<file path="config.mk">
export PLATFORM = asap7
export DESIGN_NAME = fifo_ram
export DESIGN_NICKNAME = d
export VERILOG_FILES = /design/src/rtl/fifo_ram.sv
export SDC_FILE = /design/constraint.sdc
export NUM_CORES = 2
export LEC_CHECK = 0
export BUFFER_PORTS_ARGS = -buffer_cell BUFx2_ASAP7_75t_R
export CAP_MARGIN = 20
export CORE_UTILIZATION = 38
export CORNER = TC
export CTS_CLUSTER_SIZE = 14
export DETAILED_ROUTE_END_ITERATION = 10
export GPL_TIMING_DRIVEN = 0
export HOLD_SLACK_MARGIN = 12.0
export SYNTH_ARGS = -nofsm -noshare
export SYNTH_HDL_FRONTEND = slang
export SYNTH_SLANG_ARGS = --single-unit
</file>
<file path="constraint.sdc">
# times in ps, capacitances in fF
create_clock -name i_clk -period 990 [get_ports i_clk]
set_input_delay 148.5 -clock i_clk [delete_from_list [all_inputs] [get_ports i_clk]]
set_output_delay 148.5 -clock i_clk [all_outputs]
set_load 1 [all_outputs]
</file>
<file path="src/rtl/fifo_ram.sv">
// rtl/fifo_ram.sv - single-clock RAM-based FIFO with registered read data and count-decoded flags
module fifo_ram #(
    parameter int WIDTH = 8,
    parameter int DEPTH = 256
) (
    input  logic             i_clk,
    input  logic             i_rst,
    input  logic [WIDTH-1:0] i_wr_data,
    input  logic             i_wr_en,
    input  logic             i_rd_en,
    output logic [WIDTH-1:0] o_rd_data,
    output logic             o_empty,
    output logic             o_full
);

    localparam int AW = $clog2(DEPTH);
    localparam logic [AW:0] FULL_CNT = DEPTH[AW:0];

    logic [WIDTH-1:0] r_mem [DEPTH];
    logic [AW-1:0]    r_wr_ptr;
    logic [AW-1:0]    r_rd_ptr;
    logic [AW:0]      r_count;
    logic [WIDTH-1:0] r_rd_data;

    logic w_empty;
    logic w_full;
    logic w_wr_acc;
    logic w_rd_acc;

    assign w_empty  = (r_count == '0);
    assign w_full   = (r_count == FULL_CNT);
    assign w_wr_acc = i_wr_en && !w_full;
    assign w_rd_acc = i_rd_en && !w_empty;

    // Storage has no reset so it can map onto a plain RAM; stale words are unreachable after reset.
    always_ff @(posedge i_clk) begin
        if (w_wr_acc && !i_rst) begin
            r_mem[r_wr_ptr] <= i_wr_data;
        end
    end

    always_ff @(posedge i_clk or posedge i_rst) begin
        if (i_rst) begin
            r_wr_ptr  <= '0;
            r_rd_ptr  <= '0;
            r_count   <= '0;
            r_rd_data <= '0;
        end else begin
            if (w_wr_acc) begin
                r_wr_ptr <= r_wr_ptr + 1'b1;
            end
            // A read while empty returns zero; a same-edge write is never bypassed.
            if (w_rd_acc) begin
                r_rd_data <= r_mem[r_rd_ptr];
                r_rd_ptr  <= r_rd_ptr + 1'b1;
            end else if (i_rd_en) begin
                r_rd_data <= '0;
            end
            case ({w_wr_acc, w_rd_acc})
                2'b10:   r_count <= r_count + 1'b1;
                2'b01:   r_count <= r_count - 1'b1;
                default: r_count <= r_count;
            endcase
        end
    end

    assign o_rd_data = r_rd_data;
    assign o_empty   = w_empty;
    assign o_full    = w_full;

endmodule

</file>
After elaboration in Yosys (flattened, before gate mapping)
Memories as Yosys holds them, arrays and structs flattened.
Cells that the tools add are included.
{"block": "word_totals", "reg_bits": 33, "ram_bits": 2048, "input_bits": 12, "output_inout_bits": 10, "wordCells": 26, "mem_count": 1}
{"name": "r_mem", "words": 256, "word_bits": 8, "read_ports": 1, "rd_clocked_by_memory_dff": 0, "wr": 1, "line": "19", "text": "logic [WIDTH-1:0] r_mem [DEPTH];"}
{"block": "classes", "n_addsub": 4, "eq_ne": 3, "muxes": 5, "reduce_logical": 9}
{"cell": "case mux 9 bit (2 select lines)", "n": 1}
{"cell": "adder 8 x 1 -> 8 bit (second input constant)", "n": 2}
{"cell": "two-way mux 8 bit", "n": 2}
{"cell": "adder 9 x 1 -> 9 bit (second input constant)", "n": 1}
{"cell": "== test 9 bit (second input constant)", "n": 1}
{"cell": "zero test 9 bit", "n": 1}
{"cell": "subtractor 9 x 1 -> 9 bit (second input constant)", "n": 1}
{"cell": "nonzero test 2 bit", "n": 2}
{"cell": "logical AND 1 bit", "n": 3}
{"cell": "zero test 1 bit", "n": 3}
{"cell": "== test 2 x 1 -> 1 bit (second input constant)", "n": 1}
{"cell": "== test 2 bit (second input constant)", "n": 1}
{"cell": "two-way mux 1 bit", "n": 2}

Depth between registers and ports, before layout
{"block": "logic_depth", "word_depth": 6, "mapped_depth": 14}

Worst setup path after synthesis
Ideal clock, no wire load.
{"block": "synth_timing", "kind": "input port to flip-flop", "start": "input i_rst", "end": "memory r_mem[0][5]", "setup_ps": 18.0, "arrival_time_ps": 500.8, "t_required_ps": 972.0, "slack_ps": 471.3, "path_stages": 9, "path_buffers": 3, "path_cell_list": "INVx1 -> AND4x2 -> NAND2x2 -> BUFx2 -> OR2x2 -> BUFx3 -> BUFx3 -> NAND2x1 -> OA21x2"}
{"block": "synth_via", "elab_chain_cells": 4}
{"element": "start: declaration", "line": "7", "text": "input logic i_rst,"}
{"element": "zero test 1 bit (no line)"}
{"element": "logical AND 1 bit", "line": "37", "text": "if (w_wr_acc && !i_rst) begin"}
{"element": "two-way mux 1 bit", "line": "37"}
{"element": "two-way mux 1 bit (implied by the code)", "line": "38", "text": "r_mem[r_wr_ptr] <= i_wr_data;"}
{"element": "end: declaration", "line": "19"}
Every way passes these cells.

Final worst setup path
{"block": "layout_timing", "start": "register r_rd_ptr[0]", "end": "register r_rd_data[4], in the netlist o_rd_data[4]"}
{"block": "layout_via", "elab_chain_cells": 2}
{"element": "start: declaration", "line": "21", "text": "logic [AW-1:0] r_rd_ptr;"}
{"element": "start signal: assignment", "line": "55", "text": "r_rd_ptr <= r_rd_ptr + 1'b1;"}
{"element": "memory (256 x 8 bit)"}
{"element": "two-way mux 8 bit", "line": "53", "text": "if (w_rd_acc) begin"}
{"element": "end signal: assignment", "line": "54", "text": "r_rd_data <= r_mem[r_rd_ptr];"}
{"element": "end: declaration", "line": "23", "text": "logic [WIDTH-1:0] r_rd_data;"}
Every way passes these cells.
A chain may end at the register's enable or synchronous reset.

==> impl_metrics.csv <==
group,metric,value,unit
cells_and_area,final_area,1560,sq um
cts,clock_latency,130,ps
cts,path_clk_slew,16,ps
grt,grt_pass1_wl,89900,um
floorplanning,coreArea,3830,sq um
cts,cts_resized,0,
logic_synthesis,yosysMostFrequentCell,"NAND2x1",
logic_synthesis,yosys.area.top_type,"DFFHQNx1",
critical_path,required,1110,ps
detailed_routing,wl_per_cell,5.85,um
grt,gr-total-overflow,0,
timing,fin_worst_skew,14.8,ps
timing,rsz0062_at_grt,"no",
timing,tightest_slew,201,ps
floorplanning,io-pin-count,22,
detailed_routing,antenna_left,0,
logic_synthesis,ys_types,44,
logic_synthesis,syn-cell-area,1460,sq um
grt,grt_pass1_vias,96347,
cells_and_area,drive_gt1_share,42.0,%
grt,gr-max-usage-layer,"M2",
timing,fmax,1610,MHz
logic_synthesis,yosysWarnings,1,
timing,final-setup-viol-count,0,
grt,grtUsagem2,39.2,%
critical_path,r2r_start,"r_rd_ptr[0]",
logic_synthesis,ys_ff_latch,2081,
timing,setup_tns,0,ps
logic_synthesis,synthAdderAreaFrac,0.0279,%
logic_synthesis,syn-instance-count,11610,
logic_synthesis,synth_seq_area_share,41.7,%
critical_path,crit_type,"reg -> reg",
logic_synthesis,synthSimpleGateAreaFrac,24.1,%
placement,dp_hpwl,50100,um
critical_path,crit_fanout,10,
pwr,leakage,1.63,uW
placement,place_area,1490,sq um
detailed_routing,drt_iter0_drc,3283,
status,status,"finished, final reports clean",
grt,grt_max_degree,28,
logic_synthesis,synth_flop_cell,"DFFHQNx1",
cells_and_area,n_antenna_cell,0,
cts,root_buffer,"BUFx16f",
logic_synthesis,synth-compound-area-share,24.5,%
logic_synthesis,yosys-top-cells-count,"3017 x NAND2x1, 2109 x OA21x2, 2048 x DFFHQNx1",
critical_path,crit_path_end_kind,"register",
cells_and_area,layout.nets,11843,
cts,htree_levels,4,
flow_run,cap_violations,0,
critical_path,cp-startpoint,"r_rd_ptr[0]",
cts,cts.sinks,2081,
pwr,power_density,7110,nW/um^2
cts,postCtsSetupBuffers,0,
detailed_routing,vias,127455,
placement,port_buffers,13,
timing,finalHoldViolCount,0,
detailed_routing,post-route-drc-count,0,
detailed_routing,first_pass_iters,5,
floorplanning,die_w,64.1,um
timing,final_max_slew_viol_count,0,
placement,place.gp.congestion,0.731,
floorplanning,dieArea,4100,sq um
logic_synthesis,synth.avg_cell_area,0.126,sq um
grt,grtUsagem3,36.7,%
logic_synthesis,synth_comb_area_leader,"compound AO/OA/AOI/OAI gates",
cells_and_area,synthToLayoutAreaGrowth,6.75,%
cts,clk_path_buf_depth,4,
floorplanning,die_y,64.1,um
pwr,irDropWorstVdd,0.00610,V
cts,holdBufCountCts,1,
grt,grt.m4_usage,15.5,%
logic_synthesis,netlist.area_leader.share,40.8,%
floorplanning,rows,229,
detailed_routing,finalWirelength,73400,um
timing,finalCritPeriodShare,62.7,%
logic_synthesis,netlist_top_cells_area,"DFFHQNx1 41%, NAND2x1 18%, OA21x2 15%",
logic_synthesis,ys_async_sr_fraction,1.59,%
critical_path,reg2regPathDepth,12,
timing,relSlewSlack,37.1,%
worst_hold_path,min-delay-path-class,"in -> async",
timing,hold_slack,49.0,ps
grt,grt_util_all_layers,20.3,%
cts,cts_buffers,170,
cts,cts_tree,"done",
floorplanning,initial_core_util,38.2,%
detailed_routing,routed_via_density,10.2,
critical_path,crit_arrival,740,ps
critical_path,cp-start-kind,"register",
logic_synthesis,synthXorXnorAreaFrac,0.208,%
timing,min_period,621,ps
==> cell usage in the layout (no fill, tap or decap), types with 5 or more instances in the layout <==
master and count:
OA211x2 940, BUFx2 779, AO22x1 11, DFFHQNx1 2048
AO221x1 12, OR2x2 290, OR3x1 470, NOR2x1 13
OA21x2 2109, NAND2x1 3017, BUFx16f 18, TIEHIx1 33
BUFx6f 17, AO21x1 123, OR5x1 7, AO33x2 82
BUFx4f 53, BUFx3 370, OR4x1 28, AND4x1 7
INVx8 5, INVx1 964, BUFx24 156, AND2x2 113
OAI21x1 20, AO32x1 6, AND3x1 57, XNOR2x2 16
DFFASRHQNx1 33
==> registers in the layout, indices dropped and copies added, names as in the netlist <==
signal / flops
o_rd_data: 8
r_rd_ptr: 8
r_wr_ptr: 8
r_count: 9
r_mem: 2048
==> final cells by class <==
type / instances / area, sq um
tie: 33 / 1.44
sequential: 2081 / 610
buffer: 1199 / 97.1
fill: 18139 / 2270
clock buffer: 183 / 74.4
inverter: 965 / 42.2
tap: 689 / 20.1
timing repair buffer: 15 / 1.34
multi-input combinational: 7364 / 714
clock inverter: 8 / 1.56
==> power by group <==
| part | internal [uW] | switching [uW] | total (uW) |
|---|---|---|---|
| sequential | 2960 | 201 | 3160 |
| combinational | 1700 | 3530 | 5240 |
| clock | 1710 | 1000 | 2710 |
==> critical path, stage by stage (launching register included) <==
cell and delay [ps]:
DFFASRHQNx1 83, BUFx12f 35, BUFx12f 25, BUFx6f 27, BUFx2 68, BUFx2 78, AND2x2 47, AO21x1 24
OAI21x1 25, AOI211x1 47, AOI221x1 26, OR3x1 41, AO32x1 34
==> per-layer routing <==
metal,routed length (um),vias to the layer above
M2,20900,70456
M6,336,21
M3,30800,15515
M4,15600,2873
M5,5700,279
M1,-,38311
M7,23,-
==> cells by family (layout without fill, tap and decap cells) <==
kind of cell,Yosys count,after routing
simple gates,4015,4015
fa+ha+maj,2,2
other cells,1,33
buf+inv,2164,2370
compound gates,3328,3328
flops,2081,2081
xor+xnor,19,19
==> stage by stage <==
step	util [%]	power (uW)	setup WS, ps	cells
after floorplan	-	6010	471	11642
after global placement	38.8	8070	325	12344
after detailed placement	38.8	8080	408	12345
after CTS	40.8	10700	398	12537
after global routing	40.8	10900	389	12537
final	40.8	11100	369	12537
==> path summary, 6_finish.rpt <==
check                      slack [ps]             to
hold reg to reg                    65  r_mem[134][6]
min in group i_clk                 62  r_mem[103][1]
max in group asynchronous         859   o_rd_data[6]
setup / recovery                  369   o_rd_data[4]
setup reg to reg                  369   o_rd_data[4]
hold / removal                     49     r_count[2]
Power figures use the tool's default switching activity.
